Note: the PDK is modified. The flow below ran on ASAP7 with modified .lib files, in which the cells' delays, pin capacitances and power were randomly rescaled. The results are therefore not those of the original ASAP7. The other PDK files (.lef, .gds, wire RC) are unchanged.

$ cat src/rtl/rf_pkg.sv
// Shared types and constants for the register file writeback path.
// Holds data width, register count, index type and writeback source enum.
package rf_pkg;

  localparam int XLEN      = 32;
  localparam int NREG      = 32;
  localparam int REG_IDX_W = 5;

  typedef logic [REG_IDX_W-1:0] reg_idx_t;

  typedef enum logic {
    WB_ALU,
    WB_MEM
  } wb_src_t;

endpackage

$ cat src/rtl/rf_scoreboard.sv
// Pending-write scoreboard: busy vector, issue WAW check, source lookups.
// Ports: issue (iss_*), commit clear (clr_*), lookups (chk_*), sticky sb_err.
module rf_scoreboard
  import rf_pkg::*;
(
  input  logic                 clk,
  input  logic                 reset,
  input  logic                 iss_valid,
  input  logic                 iss_wr,
  input  logic [REG_IDX_W-1:0] iss_rd,
  output logic                 iss_ready,
  input  logic                 clr_en,
  input  logic [REG_IDX_W-1:0] clr_idx,
  input  logic [REG_IDX_W-1:0] chk_rs1,
  input  logic [REG_IDX_W-1:0] chk_rs2,
  output logic                 rs1_busy,
  output logic                 rs2_busy,
  output logic                 sb_err
);

  logic [NREG-1:0] busy_q;
  logic [NREG-1:0] busy_d;
  logic            set_en;
  logic            err_q;

  assign iss_ready = !(iss_wr && busy_q[iss_rd]);
  assign set_en    = iss_valid && iss_ready
                  && iss_wr && (iss_rd != '0);

  // Bit 0 stays clear, so x0 lookups read 0.
  assign rs1_busy = busy_q[chk_rs1];
  assign rs2_busy = busy_q[chk_rs2];
  assign sb_err   = err_q;

  always_comb begin
    busy_d = busy_q;
    if (clr_en) busy_d[clr_idx] = 1'b0;
    if (set_en) busy_d[iss_rd]  = 1'b1;
    busy_d[0] = 1'b0;
  end

  always_ff @(posedge clk or negedge reset) begin
    if (!reset) begin
      busy_q <= '0;
      err_q  <= 1'b0;
    end else begin
      busy_q <= busy_d;
      // Commit to a register nobody was waiting on.
      if (clr_en && !busy_q[clr_idx]) err_q <= 1'b1;
    end
  end

endmodule

$ cat src/rtl/rf_wb_sched.sv
// Round-robin writeback arbiter (ALU vs MEM) with registered RF write port.
// Optional RF_WB_SCHED_BYPASS_EN adds rsN_fwd/rsN_fwd_data commit forwarding.
module rf_wb_sched
  import rf_pkg::*;
(
  input  logic                 clk,
  input  logic                 reset,
  input  logic                 alu_valid,
  output logic                 alu_ready,
  input  logic [REG_IDX_W-1:0] alu_rd,
  input  logic [XLEN-1:0]      alu_data,
  input  logic                 mem_valid,
  output logic                 mem_ready,
  input  logic [REG_IDX_W-1:0] mem_rd,
  input  logic [XLEN-1:0]      mem_data,
  input  logic                 iss_valid,
  input  logic                 iss_wr,
  input  logic [REG_IDX_W-1:0] iss_rd,
  output logic                 iss_ready,
  input  logic [REG_IDX_W-1:0] chk_rs1,
  input  logic [REG_IDX_W-1:0] chk_rs2,
  output logic                 rs1_busy,
  output logic                 rs2_busy,
  output logic [31:0]          rd,
  output logic [XLEN-1:0]      rd_data,
  output logic                 rd_write,
  output logic                 sb_err
`ifdef RF_WB_SCHED_BYPASS_EN
  ,
  output logic                 rs1_fwd,
  output logic [XLEN-1:0]      rs1_fwd_data,
  output logic                 rs2_fwd,
  output logic [XLEN-1:0]      rs2_fwd_data
`endif
);

  wb_src_t        last_q;
  reg_idx_t       rd_q;
  logic [XLEN-1:0] data_q;
  logic           wr_q;
  logic           grant;
  reg_idx_t       g_rd;
  logic [XLEN-1:0] g_data;
  logic           sb_rs1_busy;
  logic           sb_rs2_busy;

  // Contested cycle goes to whoever did not win last.
  assign alu_ready = alu_valid
                  && (!mem_valid || last_q == WB_MEM);
  assign mem_ready = mem_valid
                  && (!alu_valid || last_q == WB_ALU);
  assign grant     = alu_ready || mem_ready;
  assign g_rd      = alu_ready ? alu_rd : mem_rd;
  assign g_data    = alu_ready ? alu_data : mem_data;

  always_ff @(posedge clk or negedge reset) begin
    if (!reset) begin
      last_q <= WB_MEM;
      rd_q   <= '0;
      data_q <= '0;
      wr_q   <= 1'b0;
    end else begin
      // x0 grants are consumed but never written.
      wr_q <= grant && (g_rd != '0);
      if (grant) begin
        rd_q   <= g_rd;
        data_q <= g_data;
        last_q <= alu_ready ? WB_ALU : WB_MEM;
      end
    end
  end

  assign rd       = {{(32-REG_IDX_W){1'b0}}, rd_q};
  assign rd_data  = data_q;
  assign rd_write = wr_q;

  rf_scoreboard u_sb (
    .clk       (clk),
    .reset     (reset),
    .iss_valid (iss_valid),
    .iss_wr    (iss_wr),
    .iss_rd    (iss_rd),
    .iss_ready (iss_ready),
    .clr_en    (wr_q),
    .clr_idx   (rd_q),
    .chk_rs1   (chk_rs1),
    .chk_rs2   (chk_rs2),
    .rs1_busy  (sb_rs1_busy),
    .rs2_busy  (sb_rs2_busy),
    .sb_err    (sb_err)
  );

`ifdef RF_WB_SCHED_BYPASS_EN
  logic hit1;
  logic hit2;

  assign hit1 = wr_q && (rd_q == chk_rs1)
             && (chk_rs1 != '0);
  assign hit2 = wr_q && (rd_q == chk_rs2)
             && (chk_rs2 != '0);

  assign rs1_fwd      = hit1;
  assign rs1_fwd_data = data_q;
  assign rs2_fwd      = hit2;
  assign rs2_fwd_data = data_q;
  assign rs1_busy     = sb_rs1_busy && !hit1;
  assign rs2_busy     = sb_rs2_busy && !hit2;
`else
  assign rs1_busy = sb_rs1_busy;
  assign rs2_busy = sb_rs2_busy;
`endif

endmodule

$ cat config.mk
export PLATFORM = asap7
export DESIGN_NAME = rf_wb_sched
export DESIGN_NICKNAME = d
export VERILOG_FILES = /design/src/rtl/rf_pkg.sv /design/src/rtl/rf_scoreboard.sv /design/src/rtl/rf_wb_sched.sv
export SDC_FILE = /design/constraint.sdc
export NUM_CORES = 1
export LEC_CHECK = 0
export BUFFER_PORTS_ARGS = -buffer_cell BUFx2_ASAP7_75t_R
export CAP_MARGIN = 5
export CORE_MARGIN = 1.5
export CORE_UTILIZATION = 39
export CORNER = TC
export CTS_CLUSTER_SIZE = 10
export DETAILED_ROUTE_END_ITERATION = 10
export HOLD_SLACK_MARGIN = 8.0
export PLACE_DENSITY = 0.61
export SYNTH_ARGS = -nofsm -noshare
export SYNTH_HDL_FRONTEND = slang
export SYNTH_SLANG_ARGS = --single-unit
export TC_NLDM_LIB_FILES = /design/modified/asap7sc7p5t_AO_RVT_TT_nldm_211120.lib /design/modified/asap7sc7p5t_INVBUF_RVT_TT_nldm_220122.lib /design/modified/asap7sc7p5t_OA_RVT_TT_nldm_211120.lib /design/modified/asap7sc7p5t_SIMPLE_RVT_TT_nldm_211120.lib /design/modified/asap7sc7p5t_SEQ_RVT_TT_nldm_220123.lib
$ cat constraint.sdc
# times in ps, capacitances in fF
create_clock -name clk -period 500 [get_ports clk]
set_input_delay 25 -clock clk [delete_from_list [all_inputs] [get_ports clk]]
set_output_delay 25 -clock clk [all_outputs]
set_load 2 [all_outputs]
$ cat asap7_excerpts/config.mk
# Excerpt of asap7/config.mk
# A value set with ?= is a default, which the design's own settings replace.
export DONT_USE_CELLS          = *x1p*_ASAP7* *xp*_ASAP7*
export DONT_USE_CELLS          += SDF* ICG*
export IO_PLACER_H             ?= M4
export IO_PLACER_V             ?= M5
export PLACE_DENSITY ?= 0.60
export MIN_ROUTING_LAYER       ?= M2
export MIN_CLK_ROUTING_LAYER   ?= M4
export MAX_ROUTING_LAYER       ?= M7
$ cat asap7_excerpts/tech.lef
# Excerpt of asap7/lef/asap7_tech_1x_201209.lef
LAYER M2
  TYPE ROUTING ;
  DIRECTION HORIZONTAL ;
  WIDTH 0.018 ;
  PITCH 0.045 0.036 ;
END M2
LAYER M3
  TYPE ROUTING ;
  DIRECTION VERTICAL ;
  PITCH 0.036 ;
  WIDTH 0.018 ;
END M3
LAYER M4
  TYPE ROUTING ;
  DIRECTION HORIZONTAL ;
  PITCH 0.048 ;
  WIDTH 0.024 ;
END M4
LAYER M5
  TYPE ROUTING ;
  DIRECTION VERTICAL ;
  PITCH 0.048 ;
  WIDTH 0.024 ;
END M5
LAYER M6
  TYPE ROUTING ;
  DIRECTION HORIZONTAL ;
  PITCH 0.064 ;
  WIDTH 0.032 ;
END M6
LAYER M7
  TYPE ROUTING ;
  DIRECTION VERTICAL ;
  PITCH 0.064 ;
  WIDTH 0.032 ;
  TYPE ROUTING ;
  DIRECTION VERTICAL ;
END M7
# Excerpt of asap7/lef/asap7sc7p5t_28_R_1x_220121a.lef
SITE asap7sc7p5t
  CLASS CORE ;
  SIZE 0.054 BY 0.270 ;
END asap7sc7p5t
$ cat asap7_excerpts/setRC.tcl
# Excerpt of asap7/setRC.tcl
# kohm/um and fF/um, for estimates until the routed wires are extracted.
set_layer_rc -layer M2 -resistance 4.62311E-02 -capacitance 1.84542E-01
set_layer_rc -layer M3 -resistance 3.63251E-02 -capacitance 1.53955E-01
set_layer_rc -layer M4 -resistance 2.03083E-02 -capacitance 1.89434E-01
set_layer_rc -layer M5 -resistance 1.93005E-02 -capacitance 1.71593E-01
set_layer_rc -layer M6 -resistance 1.18619E-02 -capacitance 1.76146E-01
set_layer_rc -layer M7 -resistance 1.25311E-02 -capacitance 1.47030E-01
set_wire_rc -signal -resistance 3.23151E-02 -capacitance 1.73323E-01
set_wire_rc -clock -resistance 5.13971E-02 -capacitance 1.44549E-01
$ cat asap7_excerpts/modified/cells.lib
/* Modified .lib (not the original ASAP7 values) */
/* Excerpt of the modified library that the flow read. Cells: for some kinds of gate, the type with
   the most instances after synthesis of the first run. Some cells of the worst setup path after
   synthesis of the first run are included. Some of that path's arcs have their delay table, with
   only the index points near the path's slews and loads. Further tables are examples, with their
   first few index points only. All files have the units and conditions of the first. Other cells,
   attributes and tables are omitted. */
/* /design/modified/asap7sc7p5t_AO_RVT_TT_nldm_211120.lib (modified) */
library (asap7sc7p5t_AO_RVT_TT_nldm_211120) {
  delay_model : table_lookup;
  capacitive_load_unit (1,ff);
  leakage_power_unit : "1pW";
  time_unit : "1ps";
  voltage_unit : "1V";
  nom_voltage : 0.7;
  lu_table_template (delay_template_7x7_x1) {
    variable_1 : input_net_transition;
    variable_2 : total_output_net_capacitance;
  }
  power_lut_template (power_template_7x7_x1) {
    variable_1 : input_transition_time;
    variable_2 : total_output_net_capacitance;
  }
  cell (AO21x1_ASAP7_75t_R) {
    area : 0.08748;
    leakage_power () {
      value : 78.8665;
    }
    pin (Y) {
      direction : output;
      function : "(A1 * A2) + (B)";
      max_capacitance : 46.08;
      internal_power () {
        related_pin : "B";
        when : "(!A1 * !A2)";
        rise_power (power_template_7x7_x1) {
          index_1 ("5, 10");
          index_2 ("0.72, 1.44");
          values ( \
            "0.106126, 0.110382", \
            "0.101758, 0.105774" \
          );
        }
      }
    }
    pin (A1) {
      direction : input;
      capacitance : 0.556025;
    }
    pin (A2) {
      direction : input;
      capacitance : 0.57002;
    }
    pin (B) {
      direction : input;
      capacitance : 0.570737;
    }
  }
  cell (AO31x2_ASAP7_75t_R) {
    area : 0.23328;
    pin (Y) {
      direction : output;
      function : "(A1 * A2 * A3) + (B)";
      max_capacitance : 92.16;
      timing () {
        related_pin : "A1";
        timing_sense : positive_unate;
        timing_type : combinational;
        cell_rise (delay_template_7x7_x1) {
          index_1 ("10, 20, 40");
          index_2 ("1.44, 2.88, 5.76");
          values ( \
            "31.5683, 36.8441, 46.0037", \
            "35.8848, 41.1549, 50.3019", \
            "42.93, 48.2681, 57.5755" \
          );
        }
      }
    }
    pin (A1) {
      direction : input;
      capacitance : 1.10756;
    }
    pin (A2) {
      direction : input;
      capacitance : 1.03094;
    }
    pin (A3) {
      direction : input;
      capacitance : 1.02065;
    }
    pin (B) {
      direction : input;
      capacitance : 0.911775;
    }
  }
}
/* /design/modified/asap7sc7p5t_INVBUF_RVT_TT_nldm_220122.lib (modified) */
library (asap7sc7p5t_INVBUF_RVT_TT_nldm_211120) {
  lu_table_template (delay_template_7x7_x1) {
    variable_1 : input_net_transition;
    variable_2 : total_output_net_capacitance;
  }
  cell (BUFx2_ASAP7_75t_R) {
    area : 0.0729;
    leakage_power () {
      value : 76.3986;
    }
    pin (Y) {
      direction : output;
      function : "A";
      max_capacitance : 92.16;
      timing () {
        related_pin : "A";
        timing_sense : positive_unate;
        timing_type : combinational;
        cell_rise (delay_template_7x7_x1) {
          index_1 ("10, 20, 40, 80");
          index_2 ("2.88, 5.76");
          values ( \
            "35.5573, 45.4094", \
            "40.824, 50.4562", \
            "49.664, 59.3966", \
            "61.5808, 71.384" \
          );
        }
      }
    }
    pin (A) {
      direction : input;
      capacitance : 0.566336;
    }
  }
  cell (INVx1_ASAP7_75t_R) {
    area : 0.04374;
    leakage_power () {
      value : 29.6721;
    }
    pin (Y) {
      direction : output;
      function : "!A";
      max_capacitance : 46.08;
      timing () {
        related_pin : "A";
        timing_sense : negative_unate;
        timing_type : combinational;
        cell_rise (delay_template_7x7_x1) {
          index_1 ("5, 10");
          index_2 ("0.72, 1.44");
          values ( \
            "9.73908, 13.8762", \
            "12.2661, 16.3784" \
          );
        }
      }
    }
    pin (A) {
      direction : input;
      capacitance : 0.694319;
    }
  }
}
/* /design/modified/asap7sc7p5t_OA_RVT_TT_nldm_211120.lib (modified) */
library (asap7sc7p5t_OA_RVT_TT_nldm_211120) {
  lu_table_template (delay_template_7x7_x1) {
    variable_1 : input_net_transition;
    variable_2 : total_output_net_capacitance;
  }
  power_lut_template (power_template_7x7_x1) {
    variable_1 : input_transition_time;
    variable_2 : total_output_net_capacitance;
  }
  cell (OA211x2_ASAP7_75t_R) {
    area : 0.11664;
    leakage_power () {
      value : 64.9629;
    }
    pin (Y) {
      direction : output;
      function : "(A1 * B * C) + (A2 * B * C)";
      max_capacitance : 92.16;
      internal_power () {
        related_pin : "C";
        when : "(!A1 * A2 * B)";
        rise_power (power_template_7x7_x1) {
          index_1 ("5, 10, 20");
          index_2 ("1.44, 2.88, 5.76");
          values ( \
            "0.127716, 0.131911, 0.137271", \
            "0.126378, 0.130668, 0.136396", \
            "0.125425, 0.129386, 0.13477" \
          );
        }
      }
    }
    pin (A1) {
      direction : input;
      capacitance : 0.546663;
    }
    pin (A2) {
      direction : input;
      capacitance : 0.578937;
    }
    pin (B) {
      direction : input;
      capacitance : 0.441069;
    }
    pin (C) {
      direction : input;
      capacitance : 0.452988;
    }
  }
  cell (OAI21x1_ASAP7_75t_R) {
    area : 0.11664;
    pin (Y) {
      direction : output;
      function : "(!A1 * !A2) + (!B)";
      max_capacitance : 46.08;
      timing () {
        related_pin : "A1";
        timing_sense : negative_unate;
        timing_type : combinational;
        cell_rise (delay_template_7x7_x1) {
          index_1 ("5, 10, 20");
          index_2 ("0.72, 1.44, 2.88");
          values ( \
            "13.1211, 16.7404, 23.9232", \
            "15.0477, 18.7033, 25.9315", \
            "19.0439, 22.8892, 30.1426" \
          );
        }
      }
    }
    pin (A1) {
      direction : input;
      capacitance : 1.24589;
    }
    pin (A2) {
      direction : input;
      capacitance : 1.0668;
    }
    pin (B) {
      direction : input;
      capacitance : 1.40077;
    }
  }
}
/* /design/modified/asap7sc7p5t_SIMPLE_RVT_TT_nldm_211120.lib (modified) */
library (asap7sc7p5t_SIMPLE_RVT_TT_nldm_211120) {
  lu_table_template (delay_template_7x7_x1) {
    variable_1 : input_net_transition;
    variable_2 : total_output_net_capacitance;
  }
  cell (AND2x2_ASAP7_75t_R) {
    area : 0.08748;
    leakage_power () {
      value : 104.85;
    }
    pin (Y) {
      direction : output;
      function : "(A * B)";
      max_capacitance : 92.16;
    }
    pin (A) {
      direction : input;
      capacitance : 0.492993;
    }
    pin (B) {
      direction : input;
      capacitance : 0.536848;
    }
  }
  cell (AND4x2_ASAP7_75t_R) {
    area : 0.11664;
    pin (Y) {
      direction : output;
      function : "(A * B * C * D)";
      max_capacitance : 92.16;
      timing () {
        related_pin : "D";
        timing_sense : positive_unate;
        timing_type : combinational;
        cell_rise (delay_template_7x7_x1) {
          index_1 ("10, 20");
          index_2 ("1.44, 2.88, 5.76, 11.52");
          values ( \
            "52.2522, 58.9676, 69.8535, 88.395", \
            "54.4951, 61.2251, 72.1164, 90.6113" \
          );
        }
      }
    }
    pin (A) {
      direction : input;
      capacitance : 0.605984;
    }
    pin (B) {
      direction : input;
      capacitance : 0.562178;
    }
    pin (C) {
      direction : input;
      capacitance : 0.559657;
    }
    pin (D) {
      direction : input;
      capacitance : 0.577132;
    }
  }
  cell (NAND2x1_ASAP7_75t_R) {
    area : 0.08748;
    leakage_power () {
      value : 50.1795;
    }
    pin (Y) {
      direction : output;
      function : "(!A) + (!B)";
      max_capacitance : 46.08;
      timing () {
        related_pin : "B";
        timing_sense : negative_unate;
        timing_type : combinational;
        cell_fall (delay_template_7x7_x1) {
          index_1 ("20, 40, 80");
          index_2 ("0.72, 1.44");
          values ( \
            "10.2158, 13.1088", \
            "12.9037, 16.8992", \
            "15.9811, 21.3879" \
          );
        }
      }
    }
    pin (A) {
      direction : input;
      capacitance : 1.27734;
    }
    pin (B) {
      direction : input;
      capacitance : 1.27753;
    }
  }
  cell (NOR2x1_ASAP7_75t_R) {
    area : 0.08748;
    leakage_power () {
      value : 68.9328;
    }
    pin (Y) {
      direction : output;
      function : "(!A * !B)";
      max_capacitance : 46.08;
      timing () {
        related_pin : "A";
        timing_sense : negative_unate;
        timing_type : combinational;
        cell_rise (delay_template_7x7_x1) {
          index_1 ("5, 10");
          index_2 ("0.72, 1.44, 2.88");
          values ( \
            "15.4786, 20.1577, 29.3757", \
            "17.9862, 22.7023, 31.9682" \
          );
        }
      }
    }
    pin (A) {
      direction : input;
      capacitance : 1.33181;
    }
    pin (B) {
      direction : input;
      capacitance : 1.35285;
    }
  }
  cell (OR3x1_ASAP7_75t_R) {
    area : 0.08748;
    leakage_power () {
      value : 46.4297;
    }
    pin (Y) {
      direction : output;
      function : "(A) + (B) + (C)";
      max_capacitance : 46.08;
      timing () {
        related_pin : "A";
        timing_sense : positive_unate;
        timing_type : combinational;
        cell_rise (delay_template_7x7_x1) {
          index_1 ("5, 10");
          index_2 ("0.72, 1.44, 2.88");
          values ( \
            "18.8927, 23.2383, 31.4966", \
            "21.2722, 25.6096, 33.8809" \
          );
        }
      }
    }
    pin (A) {
      direction : input;
      capacitance : 0.561934;
    }
    pin (B) {
      direction : input;
      capacitance : 0.525409;
    }
    pin (C) {
      direction : input;
      capacitance : 0.525681;
    }
  }
  cell (TIEHIx1_ASAP7_75t_R) {
    area : 0.04374;
    leakage_power () {
      value : 0.499795;
    }
    pin (H) {
      direction : output;
      function : "1";
    }
  }
}
/* /design/modified/asap7sc7p5t_SEQ_RVT_TT_nldm_220123.lib (modified) */
library (asap7sc7p5t_SEQ_RVT_TT_nldm_220123) {
  lu_table_template (delay_template_7x7) {
    variable_1 : input_net_transition;
    variable_2 : total_output_net_capacitance;
  }
  power_lut_template (passive_power_template_7x1) {
    variable_1 : input_transition_time;
  }
  cell (DFFASRHQNx1_ASAP7_75t_R) {
    area : 0.37908;
    leakage_power () {
      value : 184.675;
    }
    pin (QN) {
      direction : output;
      function : "IQN";
      max_capacitance : 46.08;
      timing () {
        related_pin : "CLK";
        timing_sense : non_unate;
        timing_type : rising_edge;
        cell_rise (delay_template_7x7) {
          index_1 ("5, 10");
          index_2 ("0.72, 1.44");
          values ( \
            "66.6718, 73.4144", \
            "68.9139, 75.6543" \
          );
        }
      }
    }
    pin (CLK) {
      direction : input;
      capacitance : 0.583253;
      internal_power () {
        when : "(!D * !RESETN * !SETN * !QN)";
        rise_power (passive_power_template_7x1) {
          index_1 ("5, 10, 20");
          values ( \
            "0.261674, 0.258826, 0.254043" \
          );
        }
      }
    }
    pin (D) {
      direction : input;
      capacitance : 0.707716;
    }
    pin (RESETN) {
      direction : input;
      capacitance : 0.932135;
    }
    pin (SETN) {
      direction : input;
      capacitance : 1.36011;
    }
    ff (IQN,IQNN) {
      clear : "!SETN";
      clocked_on : "CLK";
      next_state : "!D";
      preset : "!RESETN";
    }
  }
}
The following results are with the modified .lib, not the original.
## The excerpt's cells in the synthesized netlist of the first run

Cells by type:

| library cell | number | area of all instances (µm²) |
|---|---|---|
| AO21x1 | 98 | 8.573 |
| INVx1 | 84 | 3.674 |
| BUFx2 | 75 | 5.468 |
| DFFASRHQNx1 | 71 | 26.915 |
| NAND2x1 | 62 | 5.424 |
| OA211x2 | 57 | 6.648 |
| AND2x2 | 48 | 4.199 |
| OR3x1 | 24 | 2.100 |
| NOR2x1 | 9 | 0.787 |
| OAI21x1 | 7 | 0.816 |
| AO31x2 | 2 | 0.467 |
| AND4x2 | 1 | 0.117 |
| TIEHIx1 | 1 | 0.044 |
| types not in the excerpt (17) | 162 | 17.350 |
| all cells | 701 | 82.581 |

## Cell delays on the worst setup path before layout of the first run

No wires, ideal clock.

| launch | value |
|---|---|
| kind | reg-to-output |
| clock arrival at the launching flip-flop | 0.0 ps |

Arc by arc:

| library cell | pins | edges | input transition (ps) | output load (fF) | cell delay (ps) | output arrival (ps) |
|---|---|---|---|---|---|---|
| DFFASRHQNx1 | CLK->QN | rise->rise | 0.0 | 0.57 | 63.0 | 63.0 |
| BUFx2 | A->Y | rise->rise | 22.8 | 5.66 | 51.4 | 114.4 |
| NAND2x1 | B->Y | rise->fall | 45.7 | 0.43 | 11.7 | 126.0 |
| OA211x2 | B->Y | fall->fall | 13.7 | 1.23 | 47.6 | 173.6 |
| OAI21x1 | A1->Y | fall->rise | 18.9 | 0.58 | 17.8 | 191.5 |
| AND4x2 | D->Y | rise->rise | 20.0 | 5.17 | 69.9 | 261.3 |
| BUFx6f | A->Y | rise->rise | 47.2 | 6.10 | 45.9 | 307.3 |
| AO31x2 | A1->Y | rise->rise | 23.1 | 2.00 | 39.0 | 346.3 |

| end of the path | value |
|---|---|
| data arrival time | 346.3 ps |
| data required time | 475.0 ps |
| path slack | 128.7 ps |

The following results are with the modified .lib, not the original.
==> results.toml, run 1 <==
[cells_and_area]
final_common_cell = "BUFx2"
fillers = 1155
final_cell_mix = "291 x BUFx2, 98 x AO21x1, 82 x INVx1, 71 x DFFASRHQNx1, 71 x TIEHIx1"
area_delta_synth_final_pct = 34.3
seqCellArea_um2 = 26.9
final_cells = 1167
layout.nets = 1151
drive_above_1_share_pct = 45.1
n_antenna_cell = 0
multi_input_area_um2 = 44.6

[setup_path]
r2r_setup_slack_ps = 74
rr_startpoint = "u_sb.busy_q[25]"
r2r-end = "u_sb.busy_q[15]"
end_kind = "output port"
critPathMaxStageDelay_ps = 120
crit_chain = "NAND2x1 -> OA211x2 -> OR3x1 -> AO33x2 -> OR3x1 -> BUFx3"
cp-start-kind = "flop"
critPathKind = "reg -> out"
required_ps = 475
crit_arrival_ps = 481
crit_path_top_delay_cell = "DFFASRHQNx1"
r2r_cells = 7
path_common_cell = "OR3x1"
cp_max_fo = 5

[placed_design]
port_buffers = 138
post-place-cells = 971
dp_hpwl_mm = 1.73
gp_congestion = 0.569

[synthesis]
syn_area_per_cell_um2 = 0.118
ys_top_cells_by_area = "DFFASRHQNx1 33%, AO21x1 10%, OA211x2 8.1%"
syn_inst = 701
synth-warning-count = 1
synth-seq-cells = 71
yosys.area.top_type = "DFFASRHQNx1"
netlist_area_um2 = 82.6
ys_types = 30
ys_seq_area_share_pct = 32.6
synth_top_area_share_pct = 32.6

[cts]
htree_levels = 3
cts_tree = "built"
worstSkewPairLatency_ps = 114
cts_root_buffer = "BUFx4"
path_clk_slew_ps = 44
cts_buffer_depth = 2
cts_buffers = 9
clock-sinks = 71

[power_and_ir_drop]
p_total_mw = 0.663
max-vdd-ir-drop_uv = 2200
p_per_area_nw_per_um2 = 5980
leakage_nw = 48.1

[die]
core.rowCount = 53
die_height_um = 17.6
design.core.area_um2 = 208
dieArea_um2 = 308
start_util_pct = 39.7
fp.dieW_um = 17.6
num_io_pins = 166

[timing]
fin_skew_ps = 8.20
hold_slack_ps = 13.7
period_minus_slack_ps = 506
max_slew.worst_pin.slew_ps = 168
slew_viol_final = 0
hold_violations = 0
max_slew_margin_pct = 47.4
fmax_mhz = 1980
finalSetupTns_ps = -6.16
finalSetupViolCount = 2
min_period_over_period_pct = 101
rsz0062_at_grt = "yes"
timing.final.ws_setup_ps = -5.99

[routing]
detail_route.vias_per_cell = 6.92
drc = 0
post_drt_wl_per_cell_um = 2.11
ant_nets = 0
first_iter_violations = 235
wl_mm = 2.46
routed-via-count = 8079
firstDrtPassIters = 4

[status]
outcome = "finished with violations"
violations = "negative setup slack"

[global_routing]
grt_start_max_net_pins = 39
grt_pass1_wl_mm = 3.73
grt_pass1_vias = 7075
grt_overflow_total = 0
track_usage_pct = 9.50

[run]
cap_violations = 0

[worst_hold_path]
hold_class = "in -> async"
stage by stage:
step	area, µm²	utilization (%)	setup WS (ps)
final	111	53.4	-5.99
after global routing	111	53.4	-20.2
after CTS	110	53.1	-6.74
after detailed placement	95.0	45.7	74.2
after global placement	95.0	45.7	74.1
after floorplan	86.8	-	129
report_power, final:
group	total (mW)	switching, mW	internal (mW)
combinational	0.298	0.152	0.146
sequential	0.204	0.0343	0.170
clock	0.161	0.0770	0.0843
logic make-up after synthesis:
kind of cell	synth area share [%]
buffers and inverters	13.3
and+or+nand+nor	21.7
other	0.106
AOI/OAI and AO/OA	32.3
DFF	32.6
timing repair:
action                                 4_1_cts  5_1_grt
hold buffers                               157        1
setup buffers                               19        3
setup endpoints to repair                    3        4
pin swaps                                    4        3
endpoints found under the hold margin       80        1
layer usage:
metal | vias up | GRT usage, % | wire (µm)
M2 | 4347 | 21.8 | 876
M5 | 0 | 1.99 | 69
M1 | 3037 | - | -
M6 | 0 | 0 | 0
M4 | 84 | 4.08 | 339
M3 | 611 | 18.5 | 1170
M7 | - | 0 | 0
how the worst max path moves through the flow:
stage | start | slack [ps] | to
CTS | u_sb.busy_q[18] | -7 | rs1_busy
global route | u_sb.busy_q[23] | -20 | rs1_busy
finish | u_sb.busy_q[18] | -6 | rs1_busy
global placement | chk_rs2[1] | 74 | rs2_busy
floorplan | u_sb.busy_q[15] | 129 | iss_ready
detailed placement | chk_rs2[1] | 74 | rs2_busy
sequential cells by signal, indices dropped and copies added, names as in the netlist:
name,count
rd_write,1
u_sb.busy_q,31
u_sb.sb_err,1
last_q,1
rd_q,5
rd_data,32
synthesized netlist by cell type (all sizes together):
library cell	instances
TIEHI	1
NOR2	9
AO31	2
BUF	91
OA211	57
INV	84
OA21	2
DFFASRHQN	71
AND3	47
AO32	41
NAND2	62
AOI221	1
AND4	7
OR4	3
OAI21	7
TIELO	1
AND2	48
OR3	24
AND5	1
AO21	107
NAND3	1
AOI21	31
AO33	2
AOI22	1
worst max-delay path, delay by kind of cell, from the launching register on:
kind / cells / cell delay, ps
flip-flops: 1 / 120
AO/OA/AOI/OAI: 2 / 109
AND/OR/NAND/NOR: 3 / 102
buffers and inverters: 1 / 35
cell type report:
| type | count | share of cell area [%] |
|---|---|---|
| clock inverters | 3 | 0.210 |
| repair buffers | 339 | 23.5 |
| clock buffers | 13 | 1.80 |
| tie cells | 98 | 3.86 |
| well taps | 106 | 2.79 |
| flip-flops and latches | 71 | 24.3 |
| multi-input cells | 453 | 40.2 |
| inverters | 84 | 3.34 |
No activity file was read; power rests on OpenSTA's default activity.
==> inputs of run 2 (changes only) <==
Settings changed: CORE_UTILIZATION 39 to 55, GPL_TIMING_DRIVEN from default to 0, PLACE_DENSITY 0.61 to 0.81.
The following results are with the modified .lib, not the original.
==> run 2 against run 1 <==
  * The flow still finishes with violations (negative setup slack)
  * Utilization up 26 points
  * Hold slack lost 2.2 ps
  * Register-to-register slack got worse by 28 ps
  * Flip-flop and latch count stayed put
  * Global-route usage increased by 5.2 points
==> results.toml, run 2 (synthesized netlist as in run 1, its figures left out) <==
[setup_path]
cp-start-kind = "flop"
critPathKind = "reg -> out"
rr_startpoint = "last_q"
required_ps = 475
startpoint = "u_sb.busy_q[19]"
r2r_cells = 7
cp_max_fo = 4
r2r_setup_slack_ps = 46
end_kind = "output port"
crit_arrival_ps = 499

[power_and_ir_drop]
max-vdd-ir-drop_uv = 1830
p_per_area_nw_per_um2 = 5660
leakage_nw = 51.8

[status]
outcome = "finished with violations"
violations = "negative setup slack"

[die]
start_util_pct = 57.0
die_height_um = 15.3
fp.dieW_um = 15.3
dieArea_um2 = 233
design.core.area_um2 = 145
num_io_pins = 166
core.rowCount = 44

[cts]
htree_levels = 3
cts_buffers = 9
cts_root_buffer = "BUFx4"
cts_buffer_depth = 2
path_clk_slew_ps = 43
cts_tree = "built"
clock-sinks = 71
worstSkewPairLatency_ps = 111

[routing]
drc = 0
first_iter_violations = 388
detail_route.vias_per_cell = 7.40
routed-via-count = 8961
firstDrtPassIters = 4
ant_nets = 0
wl_mm = 2.85
post_drt_wl_per_cell_um = 2.35

[placed_design]
dp_hpwl_mm = 1.85
gp_congestion = 0.653
port_buffers = 135
post-place-cells = 1022

[timing]
rsz0062_at_grt = "yes"
timing.final.ws_setup_ps = -24.3
slew_viol_final = 0
fmax_mhz = 1910
hold_violations = 0
max_slew_margin_pct = 62.0
period_minus_slack_ps = 524
min_period_over_period_pct = 105
fin_skew_ps = 8.24
finalSetupViolCount = 2
max_slew.worst_pin.slew_ps = 122

[cells_and_area]
n_antenna_cell = 0
largest_reg_flops = 32
fin_util_pct = 79.3
drive_above_1_share_pct = 48.0
final_cells = 1211
layout.nets = 1213
final_cell_mix = "355 x BUFx2, 98 x AO21x1, 83 x INVx1, 71 x DFFASRHQNx1, 71 x TIEHIx1"
area_delta_synth_final_pct = 39.2
final_common_cell = "BUFx2"

[global_routing]
top_usage_layer = "M3"
grt_use_m2_pct = 29.5
grt_pass1_wl_mm = 4.32
grt_overflow_total = 0
grt_util_m4_pct = 5.28
track_usage_pct = 14.6
m3_usage_pct = 31.2
grt_start_max_net_pins = 32
grt_pass1_vias = 8260

[worst_hold_path]
hold_depth = 3
min_from = "iss_rd[3]"
hold_class = "in -> reg"

[run]
cap_violations = 0
[run 2: changes by cell type in the layout (fill, tap and decap cells not counted), sizes merged]
cell	previous run	this run
INV	87	88
BUF	352	413
[run 2: cell type report]
class,count,area [µm²]
inverter,84,3.69
buffer,83,6.82
fill,639,30.0
multi-input combinational,453,44.6
tie,98,4.29
tap,88,2.57
clock inverter,4,0.306
timing repair buffer,318,24.5
clock buffer,12,1.22
sequential,71,26.9
[run 2: routing by layer]
layer  part of all wire [%]  wire [µm]
M5                      5.4        155
M4                       17        478
M2                       28        805
M3                       49       1410
M7                     0.11          3
M6                        0          0
[run 2: path summary, 6_finish.rpt]
path,end
max in group asynchronous,u_sb.busy_q[19]
max reg2reg,rd_data[13]
max,rs2_busy
min reg2reg,last_q
min,u_sb.busy_q[31]
min in group asynchronous,rd_data[21]
[run 2: where the power goes]
group	switching [mW]	leakage [nW]	internal, mW	total, mW
logic	0.173	43.1	0.159	0.332
clock network	0.0722	0.995	0.0487	0.121
registers	0.0276	7.65	0.170	0.197
total	0.272	51.8	0.378	0.650
[run 2: repair_timing]
action	CTS	global route
cloned	0	0
endpoints found under the hold margin	81	0
endpoints found under the setup margin	3	3
hold buffers	156	0
resized for setup	8	0
pin swaps	7	1
setup buffers	18	7
[run 2: per-stage QoR]
stage	setup WS [ps]	setup TNS, ps	hold WS, ps	power, mW	instance area (µm²)
final	-24.3	-45.6	11.5	0.650	115
after global routing	-42.1	-85.5	9.95	0.667	115
after CTS	-28.8	-68.7	8.43	0.635	115
after detailed placement	68.3	0	43.4	0.474	100
after global placement	75.3	0	67.1	0.467	99.2
after floorplan	129	0	-9.67	0.405	86.8
[run 2: critical path, stage by stage (launching register included)]
cell and delay, ps:
DFFASRHQNx1 108, BUFx6f 48, NAND2x1 9, OA211x2 43
OR3x1 45, AO33x2 58, OR3x1 42, BUFx3 35
